--- config.mk ---
export PLATFORM = asap7
export DESIGN_NAME = pwm_generator_flat
export DESIGN_NICKNAME = d
export VERILOG_FILES = /design/src/rtl/pwm_generator_pkg.sv /design/src/rtl/pwm_generator_if.sv /design/src/rtl/pwm_timebase.sv /design/src/rtl/pwm_generator.sv /design/src/flat_wrapper.sv
export SDC_FILE = /design/constraint.sdc
export NUM_CORES = 1
export LEC_CHECK = 0
export BUFFER_PORTS_ARGS = -buffer_cell BUFx2_ASAP7_75t_R
export CAP_MARGIN = 30
export CORE_ASPECT_RATIO = 1.75
export CORE_UTILIZATION = 50
export CORNER = TC
export DETAILED_ROUTE_END_ITERATION = 6
export GPL_TIMING_DRIVEN = 0
export HOLD_SLACK_MARGIN = 5.0
export MAX_ROUTING_LAYER = M5
export PLACE_DENSITY = 0.87
export SKIP_LAST_GASP = 1
export SYNTH_ARGS = -nofsm -noshare
export SYNTH_HDL_FRONTEND = slang
export SYNTH_HIERARCHICAL = 1
export SYNTH_MINIMUM_KEEP_SIZE = 0
export SYNTH_SLANG_ARGS = --single-unit
export TNS_END_PERCENT = 1
--- constraint.sdc ---
# times in ps, capacitances in fF
create_clock -name clk -period 350 [get_ports clk]
set_clock_uncertainty 15 [all_clocks]
set_input_delay 0 -clock clk [delete_from_list [all_inputs] [get_ports clk]]
set_output_delay 0 -clock clk [all_outputs]
set_load 10 [all_outputs]
--- src/rtl/pwm_generator_pkg.sv ---
`default_nettype none
// +----------------------------------------------------------------------------+
// | Module      : pwm_generator_pkg                                            |
// | Description : Constants and types shared by the PWM generator and the SPI  |
// |               register block. Holds the counter width, the default         |
// |               prescale, the register map and the duty compare function.    |
// | Revision    : 1.0 - initial release                                        |
// +----------------------------------------------------------------------------+
package pwm_generator_pkg;

  localparam int PWM_CNT_WIDTH    = 8;
  localparam int DEFAULT_PRESCALE = 13;
  localparam int PRESCALE_WIDTH   = 16;   // holds any PRESCALE in 1..65535
  localparam int NUM_CHANNELS     = 16;

  typedef logic [PWM_CNT_WIDTH-1:0] pwm_cnt_t;

  // Register map shared with the SPI register block.
  typedef enum logic [7:0] {
    ADDR_EN_OUT_7_0  = 8'h00,
    ADDR_EN_OUT_15_8 = 8'h01,
    ADDR_EN_PWM_7_0  = 8'h02,
    ADDR_EN_PWM_15_8 = 8'h03,
    ADDR_PWM_DUTY    = 8'h04
  } reg_addr_e;

  // Full scale duty forces a solid high; otherwise a plain compare gives
  // duty*PRESCALE high clocks per period (zero for duty 0).
  function automatic logic pwm_compare(input pwm_cnt_t cnt, input pwm_cnt_t duty);
    return (duty == '1) ? 1'b1 : (cnt < duty);
  endfunction

endpackage
`default_nettype wire

--- src/rtl/pwm_generator_if.sv ---
`default_nettype none
// +----------------------------------------------------------------------------+
// | Module      : pwm_generator_if                                             |
// | Description : Register-side bundle of the PWM generator.                   |
// |               master : drives enables, mode selects and duty; sees out.    |
// |               slave  : the PWM generator itself.                           |
// |   en_reg_out_7_0/15_8 [8] : output enables, channels 7..0 / 15..8          |
// |   en_reg_pwm_7_0/15_8 [8] : PWM-mode selects, channels 7..0 / 15..8        |
// |   pwm_duty_cycle      [8] : requested duty, 0x00 = 0 %, 0xFF = 100 %       |
// |   out                [16] : registered channel outputs, bit i = channel i  |
// |   period_start         [1] : one-clk pulse on the first cycle of a period  |
// | Revision    : 1.0 - initial release                                        |
// +----------------------------------------------------------------------------+
interface pwm_generator_if;
  import pwm_generator_pkg::*;

  logic [7:0]              en_reg_out_7_0;
  logic [7:0]              en_reg_out_15_8;
  logic [7:0]              en_reg_pwm_7_0;
  logic [7:0]              en_reg_pwm_15_8;
  logic [7:0]              pwm_duty_cycle;
  logic [NUM_CHANNELS-1:0] out;
  logic                    period_start;

  modport master (
    output en_reg_out_7_0, en_reg_out_15_8, en_reg_pwm_7_0, en_reg_pwm_15_8,
    output pwm_duty_cycle,
    input  out, period_start
  );

  modport slave (
    input  en_reg_out_7_0, en_reg_out_15_8, en_reg_pwm_7_0, en_reg_pwm_15_8,
    input  pwm_duty_cycle,
    output out, period_start
  );

endinterface
`default_nettype wire

--- src/rtl/pwm_timebase.sv ---
`default_nettype none
// +----------------------------------------------------------------------------+
// | Module      : pwm_timebase                                                 |
// | Description : Prescaler plus 8-bit PWM counter. The prescaler counts       |
// |               0..PRESCALE-1; each terminal count is a tick that advances   |
// |               the PWM counter, which wraps 0xFF -> 0x00.                   |
// |   clk          : system clock, rising edge                                 |
// |   rst_n        : synchronous active-low reset                              |
// |   o_pwm_cnt[8] : current PWM counter value                                 |
// |   o_wrap       : high during the tick on which the counter wraps           |
// | Revision    : 1.0 - initial release                                        |
// +----------------------------------------------------------------------------+
module pwm_timebase
  import pwm_generator_pkg::*;
#(
  parameter int unsigned PRESCALE = DEFAULT_PRESCALE   // legal 1..65535
) (
  input  wire logic clk,
  input  wire logic rst_n,
  output pwm_cnt_t  o_pwm_cnt,
  output logic      o_wrap
);

  localparam logic [PRESCALE_WIDTH-1:0] c_PRE_LAST = PRESCALE_WIDTH'(PRESCALE - 1);

  logic [PRESCALE_WIDTH-1:0] r_pre_cnt;
  pwm_cnt_t                  r_pwm_cnt;
  logic                      w_tick;

  // With PRESCALE = 1 the prescaler stays at 0 and every clock is a tick.
  assign w_tick = (r_pre_cnt == c_PRE_LAST);

  always_ff @(posedge clk) begin
    if (!rst_n) begin
      r_pre_cnt <= '0;
      r_pwm_cnt <= '0;
    end else if (w_tick) begin
      r_pre_cnt <= '0;
      r_pwm_cnt <= r_pwm_cnt + 1'b1;
    end else begin
      r_pre_cnt <= r_pre_cnt + 1'b1;
    end
  end

  assign o_pwm_cnt = r_pwm_cnt;
  assign o_wrap    = w_tick && (r_pwm_cnt == '1);

endmodule
`default_nettype wire

--- src/rtl/pwm_generator.sv ---
`default_nettype none
// +----------------------------------------------------------------------------+
// | Module      : pwm_generator                                                |
// | Description : 16-channel PWM generator. One shared timebase and one        |
// |               shadowed duty value drive all channels in phase. Each        |
// |               channel is off, static high, or PWM, per its enable bits.    |
// |   clk   : system clock, rising edge                                        |
// |   rst_n : synchronous active-low reset                                     |
// |   bus   : pwm_generator_if.slave (enables, modes, duty in; out,            |
// |           period_start out, both registered)                               |
// | Revision    : 1.0 - initial release                                        |
// +----------------------------------------------------------------------------+
module pwm_generator
  import pwm_generator_pkg::*;
#(
  parameter int unsigned PRESCALE = DEFAULT_PRESCALE   // clk cycles per counter step
) (
  input  wire logic       clk,
  input  wire logic       rst_n,
  pwm_generator_if.slave  bus
);

  pwm_cnt_t                w_pwm_cnt;
  logic                    w_wrap;
  logic                    w_pwm_raw;
  logic [NUM_CHANNELS-1:0] w_en_out;
  logic [NUM_CHANNELS-1:0] w_en_pwm;
  logic [NUM_CHANNELS-1:0] w_out_next;

  pwm_cnt_t                r_duty_active;
  logic [NUM_CHANNELS-1:0] r_out;
  logic                    r_period_start;

  pwm_timebase #(
    .PRESCALE (PRESCALE)
  ) u_timebase (
    .clk       (clk),
    .rst_n     (rst_n),
    .o_pwm_cnt (w_pwm_cnt),
    .o_wrap    (w_wrap)
  );

  assign w_en_out  = {bus.en_reg_out_15_8, bus.en_reg_out_7_0};
  assign w_en_pwm  = {bus.en_reg_pwm_15_8, bus.en_reg_pwm_7_0};
  assign w_pwm_raw = pwm_compare(w_pwm_cnt, r_duty_active);

  // Disabled -> 0; enabled static -> 1; enabled PWM -> shared waveform.
  assign w_out_next = w_en_out & (~w_en_pwm | {NUM_CHANNELS{w_pwm_raw}});

  always_ff @(posedge clk) begin
    if (!rst_n) begin
      r_duty_active  <= '0;
      r_out          <= '0;
      r_period_start <= 1'b0;
    end else begin
      // Duty is only taken on the wrap, so a period never mixes two values.
      if (w_wrap) begin
        r_duty_active <= bus.pwm_duty_cycle;
      end
      r_out          <= w_out_next;
      // Delayed by one so the pulse lines up with pwm_cnt == 0x00.
      r_period_start <= w_wrap;
    end
  end

  assign bus.out          = r_out;
  assign bus.period_start = r_period_start;

endmodule
`default_nettype wire

--- src/flat_wrapper.sv ---
// flat-port wrapper written by rule: the top's interface ports become plain ports
module pwm_generator_flat import pwm_generator_pkg::*;
#(
  parameter int unsigned PRESCALE = DEFAULT_PRESCALE                                 
)
  (clk, rst_n, bus_en_reg_out_7_0, bus_en_reg_out_15_8, bus_en_reg_pwm_7_0, bus_en_reg_pwm_15_8, bus_pwm_duty_cycle, bus_out, bus_period_start);
  pwm_generator_if bus_i ();
  input  wire logic clk;
  input  wire logic rst_n;
  input wire logic [$bits(bus_i.en_reg_out_7_0)-1:0] bus_en_reg_out_7_0;
  input wire logic [$bits(bus_i.en_reg_out_15_8)-1:0] bus_en_reg_out_15_8;
  input wire logic [$bits(bus_i.en_reg_pwm_7_0)-1:0] bus_en_reg_pwm_7_0;
  input wire logic [$bits(bus_i.en_reg_pwm_15_8)-1:0] bus_en_reg_pwm_15_8;
  input wire logic [$bits(bus_i.pwm_duty_cycle)-1:0] bus_pwm_duty_cycle;
  output wire logic [$bits(bus_i.out)-1:0] bus_out;
  output wire logic [$bits(bus_i.period_start)-1:0] bus_period_start;
  assign bus_i.en_reg_out_7_0 = bus_en_reg_out_7_0;
  assign bus_i.en_reg_out_15_8 = bus_en_reg_out_15_8;
  assign bus_i.en_reg_pwm_7_0 = bus_en_reg_pwm_7_0;
  assign bus_i.en_reg_pwm_15_8 = bus_en_reg_pwm_15_8;
  assign bus_i.pwm_duty_cycle = bus_pwm_duty_cycle;
  assign bus_out = bus_i.out;
  assign bus_period_start = bus_i.period_start;
  pwm_generator #(.PRESCALE(PRESCALE)) u_core (.clk(clk), .rst_n(rst_n), .bus(bus_i));
endmodule
# --- Word-level counts from Yosys, hierarchy flattened ---
# Index checks and enable logic that the tools add are counted.
op_classes:
  add_sub_neg: 2
  order_cmp: 1
  n_eq_ne: 3
  muxes: 1
  bitwise_logic: 4
  n_reduce_logical: 2
ops:
  columns: ["op", "n"]
  rows:
  - ["$add 16x1->16 const B", 1]
  - ["$and 16x16->16", 1]
  - ["$eq 16x4->1 const B", 1]
  - ["$eq 8x8->1 const B", 2]
  - ["$not 16->16", 1]
  - ["$or 16x16->16", 1]
  - ["$add 8x1->8 const B", 1]
  - ["$lt 8x8->1", 1]
  - ["$reduce_or 2->1", 1]
  - ["$logic_and 1x1->1", 1]
  - ["$mux 1", 1]
  - ["$not 1->1", 1]
word_totals:
  ff_bits: 49
  inputBits: 42
  output_inout_bits: 17
  word_cells: 18

# --- Depth between registers and ports, before layout ---
# Gate-level depths: netlist of run 1.
depth:
  ltp_word: 4
  mapped_depth: 10
  ltp_nobuf: 8

# --- By module ---
# Netlist of run 1, hierarchy kept.
by_module_without_submodules:
  columns: ["mod", "instances", "cells_each", "area_per_inst_um2", "seq_area_each_um2"]
  rows:
  - ["pwm_generator", 1, 159, 22.818, 7.290]
  - ["pwm_timebase", 1, 114, 15.469, 6.998]

# --- Worst setup path after synthesis of run 1 ---
# No wires, ideal clock.
synth_timing:
  path_type: "reg-to-reg"
  startpoint: "register u_core.u_timebase.r_pre_cnt[1]"
  endpoint: "register u_core.r_duty_active[5]"
  setup_time_ps: 20.1
  arrival_time_ps: 350.6
  required_ps: 314.9
  slack_ps: -35.7
  stages_incl_launch_ff: 11
  n_path_buf: 2
  synth_period_minus_slack_ps: 385.7
  cell_sequence: "DFFHQNx1 AND4x1 AND5x1 NAND2x1 BUFx2 OR4x1 INVx1 INVx1 BUFx2 NAND2x1 OA211x2"
synth_via:
  elab_chain_cells: 2
synth_lines:
  columns: ["element", "line_no", "rtl"]
  rows:
  - ["start: declaration", "pwm_timebase.sv:26", "logic [PRESCALE_WIDTH-1:0] r_pre_cnt;"]
  - ["start signal: assignment", "pwm_timebase.sv:41", "r_pre_cnt <= r_pre_cnt + 1'b1;"]
  - ["$eq 16x4->1", "pwm_timebase.sv:31", "assign w_tick = (r_pre_cnt == c_PRE_LAST);"]
  - ["$logic_and 1x1->1", "pwm_timebase.sv:46", "assign o_wrap = w_tick && (r_pwm_cnt == '1);"]
  - ["net u_core.w_wrap", "pwm_generator.sv:24", "logic w_wrap;"]
  - ["end signal: assignment", "pwm_generator.sv:58", "r_duty_active <= bus.pwm_duty_cycle;"]
  - ["end: declaration", "pwm_generator.sv:30", "pwm_cnt_t r_duty_active;"]
# The timed path passes the listed nets, and every way through them passes these cells.
# A chain may end at the register's enable or synchronous reset.

# --- Worst setup path after layout of run 1 ---
layout_timing:
  startpoint: "register u_core.u_timebase.r_pre_cnt[12]"
  endpoint: "register u_core.r_duty_active[6]"
# Same word-level chain as after synthesis.

==> impl_metrics.csv, run 1 <==
group,metric,value,unit
outcome,outcome,"finished, final reports clean",
yosys,synth_area_leaders,"DFFHQNx1 37%, AO211x2 9.7%, OAI21x1 7.0%, NAND2x1 4.1%, AO21x1 3.9%",
sta,fin_crit,347,ps
setup_path,cp-end-kind,"register",
power_and_ir_drop,finalPower,0.000319,W
cells_and_area,stdcell_count,561,
place,dp_hpwl,536,um
worst_hold_path,hold_path_class,"in -> reg",
floorplanning,fp.coreArea,74.7,sq um
cells_and_area,layout_commonest_cell,"BUFx2",
sta,hold_slack,6.26,ps
cells_and_area,antenna_cells,0,
global_routing,grt_usage,0.123,
sta,finalSetupViolations,0,
cells_and_area,area_growth,47.3,%
yosys,synth_top_cell_area_share,0.373,
yosys,synthesis.nets,315,
routing,drt_first_pass_iters,4,
sta,final.setup.worst_slack,3.44,ps
cells_and_area,final_cell_mix,"192 x BUFx2, 49 x DFFHQNx1, 29 x INVx1",
global_routing,overflow,0,
place,port_buffers,58,
run,cap_violations,0,
power_and_ir_drop,ir_drop,2570,uV
yosys,ys_warn_count,34,
setup_path,start_kind,"register",
sta,max_freq,2890,MHz
floorplanning,start_util,0.512,
setup_path,cp_max_fo,10,
routing,drt-wirelength-per-cell,1.75,um
sta,fin_tns_setup,0,ps
cts,cts_tree,"built",
yosys,synth_cells,273,
floorplanning,io_pins,59,
sta,finalMaxSlewViolations,0,
power_and_ir_drop,powerDensity,5650,mW/mm^2
global_routing,grt_pass1_wl,1.41,mm
floorplanning,row_count,42,
setup_path,r2r-start,"u_core/u_timebase/r_pre_cnt[12]",
setup_path,reg2reg_depth,10,
yosys,ys_seq_area_frac,0.373,
place,preCtsSetupSlack,-17.1,ps
cts,clk_latency,58,ps
setup_path,worstPathArrival,379,ps
yosys,ys_types,33,
cts,cts-buffers-inserted,5,
floorplanning,die_area,117,sq um
routing,antenna_left,0,
power_and_ir_drop,p_leak,55.0,nW
sta,worst_slew_pin_slew,76.5,ps
setup_path,worstSetupStartpoint,"u_core/u_timebase/r_pre_cnt[12]",
place,routabilityCongestion,0.577,
floorplanning,die_width,8.61,um
routing,wirelength,979,um
yosys,synth_area,38.3,sq um
place,dp_cells,415,
sta,relSlewSlack,0.761,
setup_path,worstSetupPathType,"reg -> reg",
setup_path,crit_end,"u_core/r_duty_active[6]",
yosys,synth.largest_area_cell,"DFFHQNx1",
global_routing,first_global_vias,3260,
cts,clockBufferDepth,2,
cts,htreeDepth,2,
cells_and_area,nets,520,
floorplanning,die_h,13.6,um
routing,drc,0,
setup_path,crit_required,382,ps
yosys,syn_area_per_cell,0.140,sq um
cts,cts_root_buffer,"BUFx4",
routing,drt_iter0_drc,43,
cts,clock-sinks,49,
sta,period_share,0.990,
yosys,synth_seq_cells,49,
setup_path,r2r_end,"u_core/r_duty_active[6]",
routing,dr_total_vias,3424,
routing,viasPerCell,6.10,
cts,clkTransAtPathRegs,27,ps
global_routing,grt_max_degree,14,
sta,hold_viol_final,0,
cells_and_area,drive_gt1_frac,0.595,
setup_path,rrSetupSlack,3,ps
layer usage:
metal | vias to the layer above | track usage | wire length [um]
M1 | 1371 | - | -
M2 | 1806 | 0.154 | 301
M3 | 192 | 0.234 | 557
M4 | 55 | 0.0204 | 64
M5 | 0 | 0.0441 | 56
M6 | 0 | - | 0
M7 | - | - | 0
critical path, stage by stage, from the launching register on:
cell and delay (ps):
DFFHQNx1 58, AND4x1 34, AND4x2 43, NAND2x1 14, BUFx3 28, OR4x1 44, INVx2 15, INVx3 13
BUFx6f 23, NAND2x1 14, OA211x2 30
cells by family (layout without fill, tap and decap cells):
family                   count (synthesis)  after routing  synth area share
flip-flops                              49             49             0.373
XOR/XNOR                                11             11            0.0480
AND/OR/NAND/NOR                         89             89             0.224
buffers and inverters                   48            252            0.0857
adder cells (fa/ha/maj)                  1              1           0.00343
AO/OA/AOI/OAI                           75             75             0.266
what timing repair did:
item | CTS | global route
endpoints found under the setup margin | 8 | 2
resized for setup | 1 | 2
endpoints found under the hold margin | 36 | 12
setup buffers | 8 | 4
hold buffers | 103 | 25
cell type report:
cell class                      count  area [sq um]
Clock buffer                        6         0.714
Inverter                           31          1.40
Fill cell                         283          18.3
Multi-Input combinational cell    176          20.9
Tap cell                           84          2.45
Sequential cell                    49          14.3
Buffer                             17          2.01
Timing Repair Buffer              198          14.6
cells in the mapped netlist:
library cell	instances
BUFx6f	2
INVx1	31
OR4x1	9
XNOR2x2	3
BUFx2	8
AOI22x1	1
AO211x2	16
BUFx12f	2
AO21x1	17
DFFHQNx1	49
OR5x1	2
NOR2x1	4
AOI211x1	1
OR4x2	1
MAJx2	1
OAI21x1	23
OR3x1	6
OA211x2	12
AND3x1	16
XOR2x2	3
NAND2x1	18
AOI21x1	2
AND4x2	10
AND2x4	1
OA21x2	2
BUFx3	2
BUFx4f	3
OR2x2	4
XNOR2x1	5
AND4x1	10
AND2x2	6
AND5x1	2
AO22x1	1
sequential cells by signal (all words and copies together) (netlist names):
register and cells:
u_core/bus.out 16, u_core/u_timebase/r_pre_cnt 16, u_core/r_duty_active 8, u_core/u_timebase/o_pwm_cnt 8, u_core/bus.period_start 1
metrics by stage:
step,instance area [sq um],util
2_1_floorplan,38.6,-
3_3_place_gp,45.2,0.606
3_5_place_dp,45.2,0.606
4_1_cts,54.2,0.725
5_1_grt,56.4,0.755
6_report,56.4,0.755
report_power, final:
group | internal [W] | total, W | switching [W]
registers | 0.000168 | 0.000169 | 0.00000169
logic | 0.0000341 | 0.0000609 | 0.0000268
clock network | 0.0000381 | 0.0000884 | 0.0000503
total | 0.000240 | 0.000319 | 0.0000787
worst min path at each step:
stage	startpoint	depth (start not counted)	endpoint
CTS	bus_en_reg_pwm_15_8[7]	5	u_core/bus.out[15]
global route	bus_en_reg_out_7_0[6]	6	u_core/bus.out[6]
detailed placement	bus_en_reg_out_15_8[3]	2	u_core/bus.out[11]
global placement	bus_en_reg_out_15_8[5]	2	u_core/bus.out[13]
floorplan	bus_en_reg_out_15_8[2]	1	u_core/bus.out[10]
finish	bus_en_reg_out_15_8[3]	6	u_core/bus.out[11]
No activity file was read; power rests on OpenSTA's default activity.
==> inputs of run 2 (changes only) <==
--- a/config.mk
+++ b/config.mk
@@ -5,16 +5,16 @@
 export SDC_FILE = /design/constraint.sdc
 export NUM_CORES = 1
 export LEC_CHECK = 0
-export BUFFER_PORTS_ARGS = -buffer_cell BUFx2_ASAP7_75t_R
 export CAP_MARGIN = 30
 export CORE_ASPECT_RATIO = 1.75
-export CORE_UTILIZATION = 50
+export CORE_UTILIZATION = 57
 export CORNER = TC
 export DETAILED_ROUTE_END_ITERATION = 6
+export DONT_BUFFER_PORTS = 1
 export GPL_TIMING_DRIVEN = 0
 export HOLD_SLACK_MARGIN = 5.0
 export MAX_ROUTING_LAYER = M5
-export PLACE_DENSITY = 0.87
+export PLACE_DENSITY = 0.88
 export SKIP_LAST_GASP = 1
 export SYNTH_ARGS = -nofsm -noshare
 export SYNTH_HDL_FRONTEND = slang
==> impl_metrics.csv, run 2 (synthesis gave the netlist of run 1 again) <==
group,metric,value,unit
place,place_area,40.8,sq um
run,cap_violations,0,
setup_path,crit_path_max_incr_delay,71,ps
global_routing,first_global_vias,3089,
cells_and_area,final_cell_mix,"199 x BUFx2, 49 x DFFHQNx1, 29 x INVx1",
outcome,outcome,"complete, but fails checks",
routing,drc,0,
floorplanning,die_area,105,sq um
global_routing,grt_usage,0.134,
floorplanning,row_count,39,
global_routing,grt_pass1_wl,1.37,mm
place,preCtsSetupSlack,-18.1,ps
sta,hold_slack,7.69,ps
global_routing,overflow,0,
sta,hold_viol_final,0,
cts,clock-sinks,49,
power_and_ir_drop,finalPower,0.000307,W
setup_path,crit_required,381,ps
setup_path,worstSetupPathType,"reg -> reg",
sta,max_freq,2830,MHz
routing,drt_first_pass_iters,4,
setup_path,reg2reg_depth,10,
setup_path,cp_max_fo,10,
routing,drt-wirelength-per-cell,2.27,um
cells_and_area,seqCellArea,14.3,sq um
routing,drt_iter0_drc,65,
sta,final.setup.worst_slack,-2.91,ps
cts,clockBufferDepth,2,
power_and_ir_drop,p_leak,55.2,nW
place,port_buffers,0,
cells_and_area,drive_gt1_frac,0.595,
setup_path,rrSetupSlack,-3,ps
sta,fin_crit,353,ps
setup_path,cp_slowest_cell,"DFFHQNx1",
worst_hold_path,min_to,"u_core/r_duty_active[3]",
place,dp_cells,351,
cells_and_area,antenna_cells,0,
routing,wirelength,1.27,mm
cts,cts_tree,"built",
floorplanning,die_h,12.8,um
setup_path,r2r-start,"u_core/u_timebase/r_pre_cnt[6]",
cells_and_area,area_growth,46.9,%
cells_and_area,stdcell_count,557,
worst_hold_path,hold_path_class,"in -> reg",
power_and_ir_drop,powerDensity,5460,mW/mm^2
setup_path,cp-end-kind,"register",
place,routabilityCongestion,0.553,
cells_and_area,fill_cells,201,
floorplanning,fp.coreArea,64.8,sq um
cts,clkTransAtPathRegs,43,ps
cells_and_area,multi_input_area,20.9,sq um
setup_path,critPathTopFamily,"simple AND/OR/NAND/NOR gates",
routing,dr_total_vias,3838,
outcome,violations,"negative setup slack",
setup_path,worstPathArrival,384,ps
setup_path,path_cells,"AND4x1, AND5x2, NAND2x1, BUFx6f, OR4x1, INVx2, INVx3, BUFx6f, NAND2x1, OA211x2",
floorplanning,die_width,8.20,um
setup_path,r2r_end,"u_core/r_duty_active[5]",
worst_hold_path,hold_depth,4,
cells_and_area,nets,520,
sta,finalMaxSlewViolations,0,
place,dp_hpwl,511,um
cts,cts-buffers-inserted,5,
power_and_ir_drop,ir_drop,2110,uV
setup_path,start_kind,"register",
sta,finalSetupViolations,2,
routing,viasPerCell,6.89,
cts,cts_root_buffer,"BUFx2",
routing,antenna_left,0,
cells_and_area,layout_commonest_cell,"BUFx2",
sta,period_share,1.01,
sta,worst_slew_pin_slew,100,ps
floorplanning,start_util,0.591,
sta,relSlewSlack,0.687,
cts,clk_latency,59,ps
cells_and_area,final_area,56.2,sq um
cts,htreeDepth,2,
global_routing,grt_max_degree,14,
setup_path,path_buf_inv,4,
floorplanning,io_pins,59,
worst_hold_path,worstHoldStart,"rst_n",
## run 2: cell count changes in the layout (fill, tap and decap cells not counted)
| cell | change |
|---|---|
| BUFx10 | -1 |
| AND4x2 | -1 |
| AND4x1 | +1 |
| BUFx3 | -2 |
| BUFx6f | +3 |
| BUFx2 | +7 |
| BUFx4 | -5 |
## run 2: layout make-up
| class | instances | area share |
|---|---|---|
| plain buffers | 17 | 0.0368 |
| flip-flops and latches | 49 | 0.254 |
| well taps | 78 | 0.0404 |
| inverters | 31 | 0.0249 |
| multi-input cells | 176 | 0.371 |
| clock buffers | 8 | 0.0104 |
| repair buffers | 198 | 0.262 |
## run 2: worst max-delay path by stage
stage / startpoint / end / cells after the start
4_1_cts: u_core/u_timebase/r_pre_cnt[6] / u_core/r_duty_active[5] / 10
2_1_floorplan: u_core/u_timebase/r_pre_cnt[11] / u_core/r_duty_active[5] / 10
3_3_place_gp: u_core/u_timebase/r_pre_cnt[11] / u_core/r_duty_active[5] / 10
6_report: u_core/u_timebase/r_pre_cnt[6] / u_core/r_duty_active[5] / 10
3_5_place_dp: u_core/u_timebase/r_pre_cnt[11] / u_core/r_duty_active[5] / 10
5_1_grt: u_core/u_timebase/r_pre_cnt[6] / u_core/r_duty_active[5] / 10
## run 2: where the power goes
group          leakage (nW)  switching, W  internal [W]
registers              10.8    0.00000195      0.000167
clock network         0.546     0.0000531     0.0000229
logic                  43.8     0.0000285     0.0000337
## run 2: worst min-delay path: stages
cell and delay (ps):
BUFx2 16, BUFx2 19, BUFx2 27, OA211x2 38
## run 2: stage by stage
step | TNS [ps] | utilization
after global placement | -31.4 | 0.630
after detailed placement | -36.1 | 0.630
after floorplan | 0 | -
after global routing | -16.1 | 0.868
after CTS | 0 | 0.765
final | -3.73 | 0.868
## run 2: metal layers
| layer | wire (um) | global-route usage | up-vias |
|---|---|---|---|
| M3 | 715 | 0.251 | 359 |
| M1 | - | - | 1374 |
| M2 | 336 | 0.169 | 2021 |
| M5 | 94 | 0.0425 | 0 |
| M4 | 119 | 0.0288 | 84 |
| M7 | 0 | - | - |
| M6 | 0 | - | 0 |
## run 2: timing repair
item / in CTS / in global routing
resized for setup: 2 / 1
hold endpoints to repair: 49 / 24
pin swaps: 0 / 1
gates cloned: 0 / 0
setup buffers: 7 / 6
hold buffers: 102 / 83
endpoints found under the setup margin: 8 / 8
==> inputs of run 3 (changes only) <==
--- a/config.mk
+++ b/config.mk
@@ -5,6 +5,7 @@
 export SDC_FILE = /design/constraint.sdc
 export NUM_CORES = 1
 export LEC_CHECK = 0
+export ABC_AREA = 1
 export CAP_MARGIN = 30
 export CORE_ASPECT_RATIO = 1.75
 export CORE_UTILIZATION = 57
@@ -21,4 +22,4 @@
 export SYNTH_HIERARCHICAL = 1
 export SYNTH_MINIMUM_KEEP_SIZE = 0
 export SYNTH_SLANG_ARGS = --single-unit
-export TNS_END_PERCENT = 1
+export TNS_END_PERCENT = 100
==> impl_metrics.csv, run 3 <==
group,metric,value,unit
place,dp_hpwl,540,um
routing,drt_first_pass_iters,4,
yosys,synth_cells,302,
routing,antenna_left,0,
routing,wl_m4,174,um
global_routing,grt_pass1_wl,1.57,mm
routing,drc,0,
yosys,synth.largest_area_cell,"DFFHQNx1",
power_and_ir_drop,clkPwrFrac,0.363,
sta,worst_slew_pin_slew,106,ps
power_and_ir_drop,ir_drop,2360,uV
setup_path,crit_required,392,ps
worst_hold_path,hold_path_class,"in -> reg",
place,port_buffers,0,
setup_path,crit_path_max_incr_delay,77,ps
setup_path,path_buf_inv,1,
setup_path,cp_max_fo,15,
place,place_area,43.0,sq um
yosys,synthesis.nets,344,
setup_path,critPathTopFamily,"simple AND/OR/NAND/NOR gates",
power_and_ir_drop,comb_power_share,0.175,
power_and_ir_drop,p_leak,54.1,nW
cts,clockBufferDepth,2,
power_and_ir_drop,intPower,0.000268,W
sta,hold_viol_final,0,
floorplanning,start_util,0.580,
yosys,synth_commonest_cells,"49 x DFFHQNx1, 45 x NAND2x1, 43 x INVx1, 33 x AOI21x1, 30 x NOR2x1",
floorplanning,io_pins,59,
floorplanning,die_area,110,sq um
cells_and_area,nets,546,
routing,drt_iter0_drc,64,
sta,max_freq,2870,MHz
cts,cts_tree,"built",
routing,dr_total_vias,3987,
worst_hold_path,hold_depth,5,
sta,rsz0062_at_grt,"false",
setup_path,path_cells,"NOR2x2, NAND2x1, NOR2x1, NAND3x1, NOR3x1, INVx2, NAND2x1, OA211x2",
sta,period_share,0.994,
outcome,outcome,"finished, final reports clean",
floorplanning,die_h,13.2,um
yosys,synth_ff_type,"DFFHQNx1",
cts,clk_latency,62,ps
power_and_ir_drop,powerDensity,6260,mW/mm^2
yosys,ys_types,30,
setup_path,crit_path_frequent_cell,"NAND2x1",
global_routing,grt_usage,0.152,
cells_and_area,layout_commonest_cell,"BUFx2",
floorplanning,row_count,41,
global_routing,grt_max_degree,17,
power_and_ir_drop,seq_power_share,0.462,
cells_and_area,final_core_util,0.837,
yosys,ys_seq_area_frac,0.352,
cts,cts-buffers-inserted,5,
cells_and_area,final_area,58.5,sq um
routing,dr.max_layer_used,"M5",
setup_path,worstSetupPathType,"reg -> reg",
setup_path,cp_num_cells,8,
sta,finalMaxSlewViolations,0,
setup_path,start_kind,"register",
place,routabilityCongestion,0.576,
floorplanning,die_width,8.38,um
power_and_ir_drop,switching_share,0.270,
cts,clkTransAtPathRegs,35,ps
cells_and_area,drive_gt1_frac,0.541,
routing,dr_wl_m3,789,um
routing,wirelength,1.48,mm
cells_and_area,antenna_cells,0,
cts,clock-sinks,49,
global_routing,first_global_vias,3133,
global_routing,overflow,0,
setup_path,cp_slowest_cell,"DFFHQNx1",
sta,fin_tns_setup,0,ps
cts,cts_root_buffer,"BUFx4",
sta,finalSetupViolations,0,
sta,fin_crit,348,ps
floorplanning,fp.coreArea,69.9,sq um
yosys,synth_area_leaders,"DFFHQNx1 35%, NAND2x1 9.7%, AOI21x1 9.5%, NOR2x1 6.5%, INVx1 4.6%",
setup_path,reg2reg_depth,8,
setup_path,cp-end-kind,"register",
yosys,synth_top_cell_area_share,0.352,
setup_path,worstPathArrival,390,ps
power_and_ir_drop,switchingPower,0.0000990,W
run,cap_violations,0,
yosys,async_flop_share,0,
yosys,ys_warn_count,34,
routing,wl_m2,380,um
yosys,yosysMostFrequentCell,"DFFHQNx1",
yosys,synth_area,40.6,sq um
routing,viasPerCell,6.79,
sta,hold_slack,6.77,ps
power_and_ir_drop,finalPower,0.000367,W
routing,drt-wirelength-per-cell,2.52,um
yosys,syn_area_per_cell,0.134,sq um
sta,relSlewSlack,0.670,
cts,htreeDepth,2,
cells_and_area,final_cell_mix,"197 x BUFx2, 49 x DFFHQNx1, 45 x NAND2x1",
yosys,synth_seq_cells,49,
cells_and_area,area_growth,44.3,%
run 3: cell types whose count changed after synthesis, sizes merged, moves of 10 or more:
cell / delta
INV: +13
AOI21: +31
AND4: -17
OAI21: -10
AND3: -15
NOR2: +31
AO21: -16
NAND2: +33
XOR2: +11
AO211: -16
run 3: final timing paths:
| check | startpoint | to | slack (ps) |
|---|---|---|---|
| setup / recovery | u_core/u_timebase/o_pwm_cnt[1] | u_core/r_duty_active[4] | 2 |
| hold / removal | bus_pwm_duty_cycle[1] | u_core/r_duty_active[1] | 7 |
| setup reg to reg | u_core/u_timebase/o_pwm_cnt[1] | u_core/r_duty_active[4] | 2 |
| hold reg to reg | u_core/u_timebase/r_pre_cnt[14] | u_core/u_timebase/r_pre_cnt[14] | 70 |
run 3: stage by stage:
step | setup WS [ps] | instances
2_1_floorplan | 22.5 | 302
3_3_place_gp | -7.36 | 384
3_5_place_dp | -9.29 | 384
4_1_cts | 8.37 | 494
5_1_grt | 5.84 | 587
6_report | 2.07 | 587
run 3: final cells by class:
cell class | count | area, sq um
Buffer | 7 | 0.991
Fill cell | 219 | 11.4
Tap cell | 82 | 2.39
Timing Repair Buffer | 196 | 14.3
Multi-Input combinational cell | 201 | 23.3
Sequential cell | 49 | 14.3
Clock inverter | 1 | 0.117
Clock buffer | 7 | 1.15
Inverter | 44 | 1.95
run 3: per-layer routing:
layer  vias to the layer above  GRT usage
M5                           0     0.0448
M4                          98     0.0309
M6                           0          -
M7                           -          -
M2                        2088      0.195
M3                         455      0.285
M1                        1346          -
run 3: logic make-up after synthesis:
| logic type | after synthesis | synth area share |
|---|---|---|
| AND/OR/NAND/NOR | 122 | 0.325 |
| AO/OA/AOI/OAI | 61 | 0.178 |
| buffers and inverters | 52 | 0.0740 |
| flip-flops | 49 | 0.352 |
| XOR/XNOR | 15 | 0.0611 |
| adder cells (fa/ha/maj) | 3 | 0.00970 |
run 3: power by group through the flow:
| stage | clock (W) | combinational (W) | sequential [W] |
|---|---|---|---|
| final | 0.000133 | 0.0000641 | 0.000170 |
| after global routing | 0.000135 | 0.0000652 | 0.000170 |
| after CTS | 0.000127 | 0.0000421 | 0.000169 |
| after detailed placement | 0 | 0.0000227 | 0.000176 |
| after global placement | 0 | 0.0000224 | 0.000176 |
| after floorplan | 0 | 0.0000213 | 0.000176 |
run 3: worst reg2reg max path, stage delays in order (launching register included):
cell and delay (ps):
DFFHQNx1 77, NOR2x2 31, NAND2x1 31, NOR2x1 28, NAND3x1 31, NOR3x1 27, INVx2 42, NAND2x1 21
OA211x2 41
run 3: timing repair:
| item | CTS | global route |
|---|---|---|
| endpoints found under the hold margin | 49 | 24 |
| resized for setup | 2 | 0 |
| setup buffers | 0 | 1 |
| hold buffers | 102 | 93 |
| endpoints found under the setup margin | 8 | 3 |
| gates cloned | 0 | 0 |
